`src/rtl/temp_pkg.sv`:
```
// Shared types and constants for the temperature statistics path.
package temp_pkg;

    localparam int TEMP_W = 8;

    typedef logic [TEMP_W-1:0] temp_t;

    localparam temp_t TEMP_ZERO = '0;

    // EMPTY means the next accepted sample restarts the window and min/max.
    typedef enum logic {
        ST_EMPTY = 1'b0,
        ST_RUN   = 1'b1
    } stats_state_t;

endpackage

```
`src/rtl/temp_avg_window.sv`:
```
// Circular sample window with running sum; avg is the combinational average
// including the sample presented this cycle (registered by the parent).
module temp_avg_window
    import temp_pkg::*;
#(
    parameter int AVG_LOG2 = 2
) (
    input  logic  clk,
    input  logic  reset,
    input  logic  push,
    input  logic  init,
    input  temp_t din,
    output temp_t avg
);

    localparam int DEPTH = 1 << AVG_LOG2;
    localparam int SUM_W = TEMP_W + AVG_LOG2;

    temp_t                r_buf [DEPTH];
    logic [AVG_LOG2-1:0]  r_ptr;
    logic [SUM_W-1:0]     r_sum;
    logic [SUM_W-1:0]     w_sum_next;
    logic [SUM_W-1:0]     w_din_ext;
    logic [SUM_W-1:0]     w_old_ext;

    assign w_din_ext = {{AVG_LOG2{1'b0}}, din};
    assign w_old_ext = {{AVG_LOG2{1'b0}}, r_buf[r_ptr]};

    // The intermediate may wrap, but the true result always fits in SUM_W bits.
    assign w_sum_next = init ? {din, {AVG_LOG2{1'b0}}}
                             : r_sum - w_old_ext + w_din_ext;

    assign avg = w_sum_next[SUM_W-1:AVG_LOG2];

    always_ff @(posedge clk) begin
        if (reset) begin
            // NOTE: the window is only 2..16 entries, so it is cleared in reset
            // rather than left undefined like a large RAM would be.
            for (int i = 0; i < DEPTH; i++) r_buf[i] <= TEMP_ZERO;
            r_ptr <= '0;
            r_sum <= '0;
        end else if (push) begin
            // NOTE: non-blocking assignments keep every register reading the
            // pre-edge values of the others, regardless of statement order.
            if (init) begin
                for (int i = 0; i < DEPTH; i++) r_buf[i] <= din;
                r_ptr <= '0;
            end else begin
                r_buf[r_ptr] <= din;
                r_ptr        <= r_ptr + 1'b1;
            end
            r_sum <= w_sum_next;
        end
    end

endmodule

```
`src/rtl/temp_stats.sv`:
```
// Windowed average plus running min/max of temperature samples.
// Optional alarm outputs are built when TEMP_STATS_ALARM_EN is defined.
module temp_stats
    import temp_pkg::*;
#(
    parameter int AVG_LOG2 = 2
) (
    input  logic  CLK100MHZ,
    input  logic  reset,
    input  logic  sample_valid,
    input  temp_t sample_temp,
    input  logic  clear_stats,
    input  temp_t set_temp,
    output temp_t ave_temp,
    output temp_t min_temp,
    output temp_t max_temp,
    output logic  stats_valid
`ifdef TEMP_STATS_ALARM_EN
   ,output logic  alarm_high,
    output logic  alarm_low
`endif
);

    stats_state_t r_state, w_state_next;
    logic         w_first;
    temp_t        w_avg;
    temp_t        w_ave_next, w_min_next, w_max_next;
    logic         w_valid_next;

    // A clear in the same cycle as a sample makes that sample the first one.
    assign w_first = clear_stats || (r_state == ST_EMPTY);

    temp_avg_window #(.AVG_LOG2(AVG_LOG2)) u_window (
        .clk   (CLK100MHZ),
        .reset (reset),
        .push  (sample_valid),
        .init  (w_first),
        .din   (sample_temp),
        .avg   (w_avg)
    );

    always_ff @(posedge CLK100MHZ) begin
        if (reset) r_state <= ST_EMPTY;
        else       r_state <= w_state_next;
    end

    always_comb begin
        // NOTE: every combinational output gets a default first so no path
        // leaves it unassigned and infers a latch.
        w_state_next = r_state;
        w_ave_next   = ave_temp;
        w_min_next   = min_temp;
        w_max_next   = max_temp;
        w_valid_next = stats_valid;
        if (sample_valid) begin
            w_state_next = ST_RUN;
            w_ave_next   = w_avg;
            w_valid_next = 1'b1;
            if (w_first) begin
                w_min_next = sample_temp;
                w_max_next = sample_temp;
            end else begin
                if (sample_temp < min_temp) w_min_next = sample_temp;
                if (sample_temp > max_temp) w_max_next = sample_temp;
            end
        end else if (clear_stats) begin
            w_state_next = ST_EMPTY;
            w_ave_next   = TEMP_ZERO;
            w_min_next   = TEMP_ZERO;
            w_max_next   = TEMP_ZERO;
            w_valid_next = 1'b0;
        end
    end

    always_ff @(posedge CLK100MHZ) begin
        if (reset) begin
            ave_temp    <= TEMP_ZERO;
            min_temp    <= TEMP_ZERO;
            max_temp    <= TEMP_ZERO;
            stats_valid <= 1'b0;
        end else begin
            ave_temp    <= w_ave_next;
            min_temp    <= w_min_next;
            max_temp    <= w_max_next;
            stats_valid <= w_valid_next;
        end
    end

`ifdef TEMP_STATS_ALARM_EN
    // Compared against the new average so alarms move on the same edge.
    always_ff @(posedge CLK100MHZ) begin
        if (reset) begin
            alarm_high <= 1'b0;
            alarm_low  <= 1'b0;
        end else begin
            alarm_high <= w_valid_next && (w_ave_next > set_temp);
            alarm_low  <= w_valid_next && (w_ave_next < set_temp);
        end
    end
`else
    logic w_unused_set_temp;
    assign w_unused_set_temp = ^set_temp;
`endif

endmodule

```
`config.mk`:
```
export PLATFORM = asap7
export DESIGN_NAME = temp_stats
export DESIGN_NICKNAME = d
export VERILOG_FILES = /design/src/rtl/temp_pkg.sv /design/src/rtl/temp_avg_window.sv /design/src/rtl/temp_stats.sv
export SDC_FILE = /design/constraint.sdc
export NUM_CORES = 1
export LEC_CHECK = 0
export BUFFER_PORTS_ARGS = -buffer_cell BUFx3_ASAP7_75t_R
export CELL_PAD_IN_SITES_DETAIL_PLACEMENT = 0
export CELL_PAD_IN_SITES_GLOBAL_PLACEMENT = 1
export CORE_MARGIN = 1.5
export CORE_UTILIZATION = 45
export CORNER = WC
export CTS_CLUSTER_DIAMETER = 10
export CTS_CLUSTER_SIZE = 30
export DETAILED_ROUTE_END_ITERATION = 10
export GPL_ROUTABILITY_DRIVEN = 0
export HOLD_SLACK_MARGIN = 3.0
export PLACE_DENSITY_LB_ADDON = 0.12
export SYNTH_ARGS = -nofsm -noshare
export SYNTH_HDL_FRONTEND = slang
export SYNTH_HIERARCHICAL = 1
export SYNTH_MINIMUM_KEEP_SIZE = 0
export SYNTH_SLANG_ARGS = --single-unit
export TNS_END_PERCENT = 5
```
`constraint.sdc`:
```
# times in ps, capacitances in fF
create_clock -name CLK100MHZ -period 1400 [get_ports CLK100MHZ]
set_clock_uncertainty 10 [all_clocks]
set_input_delay 280 -clock CLK100MHZ [delete_from_list [all_inputs] [get_ports CLK100MHZ]]
set_output_delay 280 -clock CLK100MHZ [all_outputs]
set_load 3 [all_outputs]
```
Word level (Yosys, flattened, before mapping)
Memories as Yosys holds them, arrays and structs flattened. A register that Yosys moved wholly into a read port is not among the register bits.
Cells that the tools add are included.
- memories kept: 1
- word-level logic and storage cells: 55
- output and inout bits: 25
- bits in latches: 0
- RAM bits: 32
- bits in read-only memories: 0
- flip-flop bits (word level): 37
- memory list (name ; depth ; bits a word ; read ports ; clocked after Yosys merged registers in ; wr ports ; line ; RTL):
    u_window.r_buf ; 4 ; 8 ; 1 ; 1 ; 4 ; temp_avg_window.sv:19 ; temp_t r_buf [DEPTH];
- eq/ne operators: 2
- reductions and logical operators: 5
- add/subtract/negate cells: 3
- div/mod/pow operators: 0
- shifts and indexed selects: 0
- bitwise gates (word level): 5
- magnitude comparators: 2
- multiply operators: 0
- multiplexer cells: 31
- operators with widths (kind ; count):
    $mux 8 ; 13
    $mux 1 ; 13
    $add 10x8->10 ; 1
    $mux 10 ; 1
    $sub 10x8->10 ; 1
    $gt 8x8->1 ; 1
    $lt 8x8->1 ; 1
    $mux 2 ; 4
    $reduce_or 8->1 ; 1
    $ne 3x1->1 const B ; 2
    $or 1x1->1 ; 4
    $reduce_and 2->1 ; 2
    $add 2x1->2 const B ; 1
    $reduce_bool 2->1 ; 1
    $logic_or 1x1->1 ; 1
    $not 1->1 ; 1

Logic depth before layout (Yosys ltp)
Gate-level depths: netlist of the first run.
- word-level depth: 8
- gate-level depth with buffers: 16
- gate-level depth less buffers: 15

Cells and area by module
The synthesis of the first run kept the hierarchy.
- by module, submodules not included (module ; cells each ; instances ; area an instance (um^2)):
    temp_avg_window ; 380 ; 1 ; 45.431
    temp_stats ; 169 ; 1 ; 21.141

Least setup slack after synthesis of the first run
No wires, ideal clock.
- kind: input -> register
- start point: input port sample_temp[1]
- end point: register ave_temp[6]
- data arrival time: 865.2 ps
- cell stages on the path: 13
- setup time: 30.0 ps
- setup slack: 494.8 ps
- required time: 1360.0 ps
- cell sequence: INVx1 > FAx1 > FAx1 > INVx1 > OA22x2 > AO221x1 > OA211x2 > OR4x1 > NAND2x1 > OA21x2 > BUFx2 > NAND2x1 > AOI21x1
- longest elaborated chain between the ends: 3
- RTL lines (what ; line ; RTL):
    start, declared ; temp_stats.sv:11 ; input temp_t sample_temp,
    $add 10x8->10 ; temp_avg_window.sv:31 ; : r_sum - w_old_ext + w_din_ext;
    $mux 10 ; temp_avg_window.sv:30 ; assign w_sum_next = init ? {din, {AVG_LOG2{1'b0}}}
    net u_window.w_sum_next[8] ; temp_avg_window.sv:22 ; logic [SUM_W-1:0] w_sum_next;
    $mux 8 ; temp_stats.sv:55 ; if (sample_valid) begin
    end signal, assigned ; temp_stats.sv:82 ; ave_temp <= w_ave_next;
    end, declared ; temp_stats.sv:14 ; output temp_t ave_temp,
The timed path passes the listed nets, and every way through them passes these cells.
A chain may end at the register's enable or synchronous reset.

==> results.ini, run 1 <==
[floorplanning]
die_y_um = 15.16
rows = 44
coreArea_um2 = 144.3
io_pins = 45
die-area_um2 = 229.9
die_w_um = 15.16
start_util_pct = 46.12

[cells_and_area]
drive_above_1_share_pct = 33.70
fillers = 803
final_cell_count_no_fill = 637
final_core_util_pct = 48.41
area_growth_syn_to_layout_pct = 4.972
postLayoutCellArea_um2 = 69.88
num_antenna_cells = 0
final_nets = 573

[worst_setup_path]
cp_data_arrival_time_ps = 1063
r2r_end = ave_temp[6]
rrSetupSlack_ps = 395
path_max_fanout = 14
criticalPathCategory = flop to flop
rr_worst_depth = 15
cp_data_required_time_ps = 1459
startpoint_type = flop
endpoint_kind = flop

[min_path]
hold_end = ave_temp[0]
hold_depth = 2
hold_path_startpoint = ave_temp[0]
hold_class = flop to flop

[timing]
hold_violations = 0
max-slew-margin-rel_pct = 21.84
drv_slew = 0
max_freq_ghz = 0.9955
finalCritPeriodShare_pct = 71.75
hold_ws_ps = 87.11
setup_viol = 0
fin_setup_tns_ps = 0
period_needed_ps = 1005
grt_setup_unrepaired = no
worst-slew-pin-transition_ps = 250.1

[route]
vias = 4529
wl_m4_um = 99
first_iter_violations = 154
highest_layer = M5
drt_wl_total_mm = 1.330
dr_wl_m3_um = 625
drcViolationCount = 0
wl_per_cell_um = 2.088
drt-m2-wl_um = 576
via_per_inst = 7.110
ant_nets = 0
first_pass_iters = 4

[place]
io_buffer_count = 36
hpwlAfterDp_um = 957.5
postPlaceCellArea_um2 = 68.12
dp_cells = 622

[global_route]
grt_max_degree = 34
grt_pass1_vias = 4173
globalRouteOverflowTotal = 0
grt_use_total_pct = 7.189
grt_pass1_wl_mm = 2.116

[yosys]
synth_top_area_cell = DFFHQNx1
synth.distinct_cells = 40
synth_area_um2 = 66.57
netlist_instances = 549
synth_comb_area_leader = compound AO/OA/AOI/OAI gates
synth-main-ff-cell = DFFHQNx1
syn_nets = 577
ys_warn_count = 33
synth_compound_area_share_pct = 29.63
yosysTopAreaCellShare_pct = 31.10
synth_seq_area_share_pct = 31.10
synth-seq-cells = 71
yosys.area_share.simple_pct = 18.81
synth.avg_cell_area_um2 = 0.1213
synthArstFlopShare_pct = 0
synth_xor_area_share_pct = 5.300
synthAdderAreaFrac_pct = 3.636
yosys-top-cells-area = DFFHQNx1, AO21x1, OR3x1

[clocking]
cts_tree = done
clkTransAtPathRegs_ps = 35
htreeDepth = 3
clk_latency_ps = 91
cts_max_path_buffers = 2
cts_setup_buffers = 0
cts_made_buffers = 9
ctsResizeCount = 0
ctsHoldBuffers = 0
cts_root_buffer = BUFx4
cts.sinks = 71

[status]
run_status = completed

[job]
cap_violations = 0

[power_and_ir_drop]
ir_worst_vdd_mv = 0.5101
p_leak_nw = 799.3
p_per_area_nw_per_um2 = 1973

## metrics by stage
stage                     setup slack (ps)  total power [mW]
after floorplan                      494.8            0.1010
after global placement               396.2            0.1055
after detailed placement             391.0            0.1059
after CTS                            390.7            0.1384
after global routing                 359.3            0.1426
final                                395.5            0.1378
## power breakdown
| group | internal (mW) | switching, mW |
|---|---|---|
| Sequential | 0.0517 | 0.00310 |
| Combinational | 0.0244 | 0.0242 |
| Clock | 0.0172 | 0.0164 |
| Total | 0.0933 | 0.0437 |
## cell type report
| type | count | area, um^2 | share of cell area (%) |
|---|---|---|---|
| clock buffers | 13 | 1.618 | 2.316 |
| clock inverters | 2 | 0.1458 | 0.2086 |
| inverters | 76 | 3.353 | 4.799 |
| multi-input cells | 349 | 38.20 | 54.66 |
| flip-flops and latches | 71 | 20.70 | 29.63 |
| well taps | 88 | 2.566 | 3.672 |
| repair buffers | 38 | 3.295 | 4.715 |
## worst max-delay path, cell delays in order (launching register included)
cell      delay (ps)
DFFHQNx1         161
BUFx2             89
NAND2x1           19
OA211x2           56
AO21x1            43
FAx1             155
FAx1              87
INVx1             34
OA22x2            48
AO221x1           59
OA211x2           62
OR4x1             60
NAND2x1           20
OA21x2            42
NAND2x1           16
AOI21x1           19
## sequential cells by signal (all words and copies together), names as in the netlist, named ones only
signal and count:
ave_temp 8, max_temp 8, stats_valid 1, u_window/r_sum 10, min_temp 8, u_window/r_buf 32
u_window/r_ptr 2
## logic make-up after synthesis
logic type / count (synthesis)
adders and majority gates: 14
and+or+nand+nor: 138
buffers and inverters: 129
DFF: 71
xor gates and xnor gates: 22
AOI/OAI and AO/OA: 175
## how the worst max path moves through the flow
| stage | start | to | slack, ps | cells past startpoint |
|---|---|---|---|---|
| floorplan | sample_temp[1] | ave_temp[6] | 495 | 13 |
| detailed placement | sample_temp[1] | ave_temp[6] | 391 | 13 |
| global route | flop | ave_temp[6] | 359 | 15 |
| finish | flop | ave_temp[6] | 395 | 15 |
| global placement | sample_temp[1] | ave_temp[6] | 396 | 13 |
| CTS | flop | ave_temp[6] | 391 | 15 |
## cell usage after synthesis (2+ instances only)
cell and count:
FAx1 8, INVx1 75, OR4x1 3, AO32x1 18
OA22x2 8, BUFx3 13, AND2x2 23, AO21x1 44
MAJx2 6, OR2x2 16, AO33x2 2, NAND2x1 38
XOR2x2 17, AOI22x1 2, XNOR2x2 5, OA21x2 28
AND4x1 2, DFFHQNx1 71, NAND3x1 2, OA211x2 21
AO22x1 3, BUFx2 36, NOR2x1 3, BUFx6f 3
OR3x1 40, AOI21x1 12, OAI21x1 29, AND3x1 9
## routing by layer
layer  track usage [%]  vias to the layer above
M7                   0                        -
M6                   0                        0
M5               1.762                        0
M4               2.078                       34
M3               13.69                      186
M2               17.41                     2476
M1                   -                     1833
## cell usage in the layout, fill, tap and decap left out, types with 3 or more instances in the layout
| master | count |
|---|---|
| OA211x2 | 21 |
| DFFHQNx1 | 71 |
| BUFx3 | 36 |
| NOR2x1 | 3 |
| OR4x1 | 3 |
| OR2x2 | 16 |
| MAJx2 | 6 |
| AO21x1 | 44 |
| OA21x2 | 28 |
| INVx1 | 75 |
| AND3x1 | 9 |
| FAx1 | 8 |
| BUFx2 | 4 |
| XOR2x2 | 17 |
| BUFx4 | 9 |
| AO22x1 | 3 |
| AND2x2 | 23 |
| AO32x1 | 18 |
| OAI21x1 | 29 |
| OA22x2 | 8 |
| NAND2x1 | 38 |
| OR3x1 | 40 |
| XNOR2x2 | 5 |
| AOI21x1 | 12 |
| INVx3 | 3 |
(Power assumes the default switching activity.)
==> inputs of run 2 (changes only) <==
--- a/config.mk
+++ b/config.mk
@@ -9,7 +9,7 @@
 export CELL_PAD_IN_SITES_DETAIL_PLACEMENT = 0
 export CELL_PAD_IN_SITES_GLOBAL_PLACEMENT = 1
 export CORE_MARGIN = 1.5
-export CORE_UTILIZATION = 45
+export CORE_UTILIZATION = 43
 export CORNER = WC
 export CTS_CLUSTER_DIAMETER = 10
 export CTS_CLUSTER_SIZE = 30
==> constraint.sdc (replaced) <==
# times in ps, capacitances in fF
create_clock -name CLK100MHZ -period 910 [get_ports CLK100MHZ]
set_clock_uncertainty 10 [all_clocks]
set_input_delay 182 -clock CLK100MHZ [delete_from_list [all_inputs] [get_ports CLK100MHZ]]
set_output_delay 182 -clock CLK100MHZ [all_outputs]
set_load 3 [all_outputs]
==> results.ini, run 2 (synthesis results as in run 1) <==
[power_and_ir_drop]
seqPwrFrac_pct = 38.9  ; -1.0 points
p_leak_nw = 818.9  ; +2.5%
p_sw_share_pct = 32.32  ; +0.58 points
pwr-share-comb_pct = 35.6  ; about the same
p_per_area_nw_per_um2 = 3049  ; +55%
clkPwrFrac_pct = 25.5  ; +1.1 points
switchingPower_uw = 69.98  ; +60%
internal_power_uw = 145.7  ; +56%
ir_worst_vdd_mv = 0.6452  ; +26%

[floorplanning]
start_util_pct = 44.12  ; -2.0 points
rows = 45  ; +2.3%
coreArea_um2 = 150.9  ; +4.5%
die-area_um2 = 238.5  ; +3.7%
die_w_um = 15.44  ; +1.8%
die_y_um = 15.44  ; +1.8%
io_pins = 45  ; unchanged

[timing]
finalCritPeriodShare_pct = 94.92  ; +23 points
period_needed_ps = 863.7  ; -140.8 ps
max_freq_ghz = 1.158  ; +16%
hold_violations = 0  ; unchanged
grt_setup_unrepaired = no
fin_ws_ps = 46.25  ; -349.2 ps
max-slew-margin-rel_pct = 19.57  ; -2.3 points
setup_viol = 0  ; unchanged
worst-slew-pin-transition_ps = 257.4  ; +7.282 ps
drv_slew = 0  ; unchanged
hold_ws_ps = 87.68  ; +0.5641 ps
fin_setup_tns_ps = 0  ; unchanged

[status]
run_status = completed

[worst_setup_path]
rrSetupSlack_ps = 46  ; -349 ps
crit_path_end = ave_temp[6]
path_max_fanout = 12  ; -2
r2r_end = ave_temp[6]
endpoint_kind = flop
startpoint_type = flop
cp_data_required_time_ps = 970  ; -489 ps
rr_worst_depth = 14  ; -1
cp_data_arrival_time_ps = 923  ; -140 ps
criticalPathCategory = flop to flop

[cells_and_area]
area_growth_syn_to_layout_pct = 6.680
largest-register = u_window/r_buf
final_nets = 585  ; +2.1%
num_antenna_cells = 0  ; unchanged
largest_register_ffs = 32  ; unchanged
fillers = 837  ; +4.2%
final_core_util_pct = 47.06  ; -1.4 points
largestRegisters = u_window/r_buf (32), u_window/r_sum (10)
most-common-layout-cells = INVx1, DFFHQNx1, AO21x1
drive_above_1_share_pct = 35.23  ; +1.5 points
layout_commonest_cell = INVx1
postLayoutCellArea_um2 = 71.02  ; +1.6%

[route]
first_pass_iters = 4  ; unchanged
wl_m4_um = 95  ; -4.0%
drcViolationCount = 0  ; unchanged
first_iter_violations = 139  ; -9.7%
drt_wl_total_mm = 1.410  ; +6.0%
dr_wl_m3_um = 698  ; +12%
via_per_inst = 7.230  ; +1.7%
wl_per_cell_um = 2.163  ; +3.6%
ant_nets = 0  ; unchanged
highest_layer = M5
vias = 4714  ; +4.1%
drt-m2-wl_um = 583  ; +1.2%

[clocking]
cts_root_buffer = BUFx4
cts_made_buffers = 9  ; unchanged
ctsHoldBuffers = 0  ; unchanged
ctsResizeCount = 0  ; unchanged
cts_max_path_buffers = 2  ; unchanged
cts_tree = done
cts.sinks = 71  ; unchanged
cts_setup_buffers = 0  ; unchanged
clkTransAtPathRegs_ps = 36  ; about the same
htreeDepth = 3  ; unchanged
clk_latency_ps = 93  ; +2 ps

[global_route]
grt_max_degree = 33  ; -2.9%
grt_pass1_vias = 4268  ; +2.3%
grt_pass1_wl_mm = 2.165  ; +2.3%
globalRouteOverflowTotal = 0  ; unchanged
grt_use_total_pct = 7.097  ; -0.092 points

[job]
cap_violations = 0  ; unchanged

[place]
postPlaceCellArea_um2 = 69.01  ; +1.3%
hpwlAfterDp_mm = 1.022  ; +6.7%
pre_cts_slack_ps = 6.776  ; -384.2 ps
io_buffer_count = 36  ; unchanged

[min_path]
hold_class = flop to flop

[run 2: critical path, cell delays in order, from the launching register on]
cell and delay [ps]:
DFFHQNx1 128, BUFx3 67, NAND2x1 17, OA211x2 54
AO21x1 43, FAx1 143, AND2x2 61, OR2x2 36
AO221x1 60, OA211x2 62, OR4x1 63, NAND2x1 21
OA21x2 38, NAND2x1 15, AOI21x1 19
[run 2: layout make-up]
cell class                      count  area, um^2  area share, %
Clock buffer                       13       1.662          2.340
Clock inverter                      3      0.2624         0.3695
Inverter                           76       3.353          4.722
Multi-Input combinational cell    349       38.20          53.79
Sequential cell                    71       20.70          29.15
Tap cell                           90       2.624          3.695
Timing Repair Buffer               50       4.214          5.933
[run 2: power by group through the flow]
stage | logic [mW] | registers, mW | clock network (mW)
finish | 0.0770 | 0.0843 | 0.0552
global route | 0.0810 | 0.0846 | 0.0583
CTS | 0.0770 | 0.0843 | 0.0561
detailed placement | 0.0767 | 0.0871 | 0
global placement | 0.0764 | 0.0870 | 0
floorplan | 0.0686 | 0.0863 | 0
[run 2: metal layers]
| layer | GRT usage, % | vias to the layer above |
|---|---|---|
| M1 | - | 1859 |
| M2 | 15.97 | 2651 |
| M3 | 14.12 | 169 |
| M4 | 2.306 | 35 |
| M5 | 1.984 | 0 |
| M6 | 0 | 0 |
| M7 | 0 | - |
[run 2: how the worst min path moves through the flow]
stage	depth (start not counted)	start	end	slack, ps
2_1_floorplan	2	ave_temp[0]	ave_temp[0]	83
3_3_place_gp	2	ave_temp[5]	ave_temp[5]	86
3_5_place_dp	2	ave_temp[6]	ave_temp[6]	86
4_1_cts	2	ave_temp[5]	ave_temp[5]	87
5_1_grt	2	u_window/r_buf[2][6]	u_window/r_buf[2][6]	91
6_report	2	ave_temp[5]	ave_temp[5]	88
[run 2: metrics by stage]
| stage | std cells | total power, mW |
|---|---|---|
| floorplan | 549 | 0.1549 |
| global placement | 635 | 0.1634 |
| detailed placement | 635 | 0.1638 |
| CTS | 651 | 0.2174 |
| global route | 652 | 0.2239 |
| finish | 652 | 0.2165 |
==> inputs of run 3 (changes only) <==
--- a/config.mk
+++ b/config.mk
@@ -5,15 +5,15 @@
 export SDC_FILE = /design/constraint.sdc
 export NUM_CORES = 1
 export LEC_CHECK = 0
-export BUFFER_PORTS_ARGS = -buffer_cell BUFx3_ASAP7_75t_R
 export CELL_PAD_IN_SITES_DETAIL_PLACEMENT = 0
 export CELL_PAD_IN_SITES_GLOBAL_PLACEMENT = 1
-export CORE_MARGIN = 1.5
-export CORE_UTILIZATION = 43
+export CORE_MARGIN = 0.5
+export CORE_UTILIZATION = 45
 export CORNER = WC
 export CTS_CLUSTER_DIAMETER = 10
 export CTS_CLUSTER_SIZE = 30
 export DETAILED_ROUTE_END_ITERATION = 10
+export DONT_BUFFER_PORTS = 1
 export GPL_ROUTABILITY_DRIVEN = 0
 export HOLD_SLACK_MARGIN = 3.0
 export PLACE_DENSITY_LB_ADDON = 0.12
==> results.ini, run 3 (synthesis results as in run 1) <==
[floorplanning]
rows = 44  ; -2.2%
die-area_um2 = 173.2  ; -27%
die_y_um = 13.16  ; -15%
die_w_um = 13.16  ; -15%
start_util_pct = 46.33  ; +2.2 points
io_pins = 45  ; unchanged
coreArea_um2 = 143.7  ; -4.8%

[worst_setup_path]
max_stage_delay_ps = 139  ; -4 ps
cp_data_required_time_ps = 972  ; +2 ps
endpoint_kind = flop
crit_family = compound AO/OA/AOI/OAI gates
cp_num_buf_inv = 1  ; unchanged
startpoint_type = flop
rrSetupSlack_ps = 52  ; +5 ps
path_max_fanout = 12  ; unchanged
cp_data_arrival_time_ps = 920  ; -3 ps
crit_chain = BUFx2 > NAND2x1 > OA211x2 > AO21x1 > FAx1 > AND2x2 > OR2x2 > AO221x1 > OA211x2 > OR4x1 > NAND2x1 > OA21x2 > NAND2x1 > AOI21x1
crit_slowest_cell = FAx1
criticalPathCategory = flop to flop
rr_worst_depth = 14  ; unchanged
r2r_end = ave_temp[6]
crit_top_cell = NAND2x1

[timing]
worst-slew-pin-transition_ps = 251.8  ; -5.590 ps
setup_viol = 0  ; unchanged
hold_violations = 0  ; unchanged
period_needed_ps = 858.4  ; -5.349 ps
fin_ws_ps = 51.60  ; +5.349 ps
grt_setup_unrepaired = no
max-slew-margin-rel_pct = 21.32  ; +1.7 points
drv_slew = 0  ; unchanged
max_freq_ghz = 1.165  ; +0.62%
fin_setup_tns_ps = 0  ; unchanged
finalCritPeriodShare_pct = 94.33  ; -0.59 points

[job]
cap_violations = 0  ; unchanged

[global_route]
grt_pass1_vias = 4100  ; -3.9%
grt_pass1_wl_mm = 2.030  ; -6.2%
grt_use_total_pct = 9.302  ; +2.2 points
grt_max_degree = 48  ; +45%
globalRouteOverflowTotal = 0  ; unchanged

[cells_and_area]
largest_register_ffs = 32  ; unchanged
layout_commonest_cell = INVx1
final_nets = 543  ; -7.2%
area_growth_syn_to_layout_pct = 1.183
largestRegisters = u_window/r_buf (32), u_window/r_sum (10)
drive_above_1_share_pct = 30.06  ; -5.2 points
fillers = 752  ; -10%
largest-register = u_window/r_buf
num_antenna_cells = 0  ; unchanged
most-common-layout-cells = INVx1, DFFHQNx1, AO21x1

[clocking]
cts_max_path_buffers = 2  ; unchanged
cts_made_buffers = 9  ; unchanged
clkTransAtPathRegs_ps = 38  ; +2 ps
cts_tree = done
cts.sinks = 71  ; unchanged
clk_latency_ps = 94  ; about the same
htreeDepth = 3  ; unchanged
cts_root_buffer = BUFx4

[place]
io_buffer_count = 0  ; -100%
pre_cts_slack_ps = 5.602  ; -1.174 ps
hpwlAfterDp_um = 904.9  ; -11%

[min_path]
hold_depth = 1  ; -1
hold_class = input port to flop
hold_end = ave_temp[5]
hold_path_startpoint = reset

[route]
wl_per_cell_um = 2.115  ; -2.2%
drcViolationCount = 0  ; unchanged
vias = 4484  ; -4.9%
via_per_inst = 7.387  ; +2.2%
first_pass_iters = 3  ; -1
first_iter_violations = 76  ; -45%
drt_wl_total_mm = 1.284  ; -8.9%
ant_nets = 0  ; unchanged

[power_and_ir_drop]
p_leak_nw = 733.9  ; -10%
total_power_uw = 210.0  ; -3.0%
ir_worst_vdd_mv = 0.8036  ; +25%
p_per_area_nw_per_um2 = 3118  ; +2.2%

[status]
run_status = completed

run 3: metrics by stage:
step	utilization, %	instances	hold slack, ps	instance area, um^2
detailed placement	45.36	589	84.65	65.19
global route	46.88	607	60.18	67.36
finish	46.88	607	65.67	67.36
global placement	45.36	589	84.51	65.19
floorplan	-	549	83.34	66.57
CTS	46.69	604	63.97	67.10
run 3: final cells by class:
class                           count  area (um^2)  area share (%)
Multi-Input combinational cell    349        38.20           56.71
Tap cell                           88        2.566           3.810
Clock inverter                      3       0.2770          0.4113
Clock buffer                       12        1.633           2.424
Inverter                           76        3.353           4.978
Timing Repair Buffer                8       0.6124          0.9091
Sequential cell                    71        20.72           30.76
run 3: worst max path at each step:
| stage | to | slack, ps | cells past startpoint | start |
|---|---|---|---|---|
| after floorplan | ave_temp[6] | 34 | 16 | flop |
| after global placement | ave_temp[6] | 11 | 14 | flop |
| after detailed placement | ave_temp[6] | 6 | 14 | flop |
| after CTS | ave_temp[6] | 2 | 14 | flop |
| after global routing | ave_temp[6] | 22 | 14 | flop |
| final | ave_temp[6] | 52 | 14 | flop |
run 3: layer usage:
| layer | track usage [%] | routed length, um | part of all wire [%] |
|---|---|---|---|
| M7 | 0 | 0 | 0 |
| M3 | 18.38 | 637 | 50 |
| M5 | 2.853 | 30 | 2.3 |
| M4 | 2.276 | 81 | 6.3 |
| M2 | 21.69 | 534 | 42 |
| M6 | 0 | 0 | 0 |
run 3: repair_timing:
item                                    CTS  global route
hold buffers                              0             0
setup buffers                             0             3
endpoints found under the setup margin    0             4
gates resized for setup                   0             1
run 3: report_power, final:
group / internal, mW / leakage, nW / switching [mW]
logic: 0.0357 / 501 / 0.0334
clock network: 0.0284 / 34.5 / 0.0277
registers: 0.0795 / 199 / 0.00456
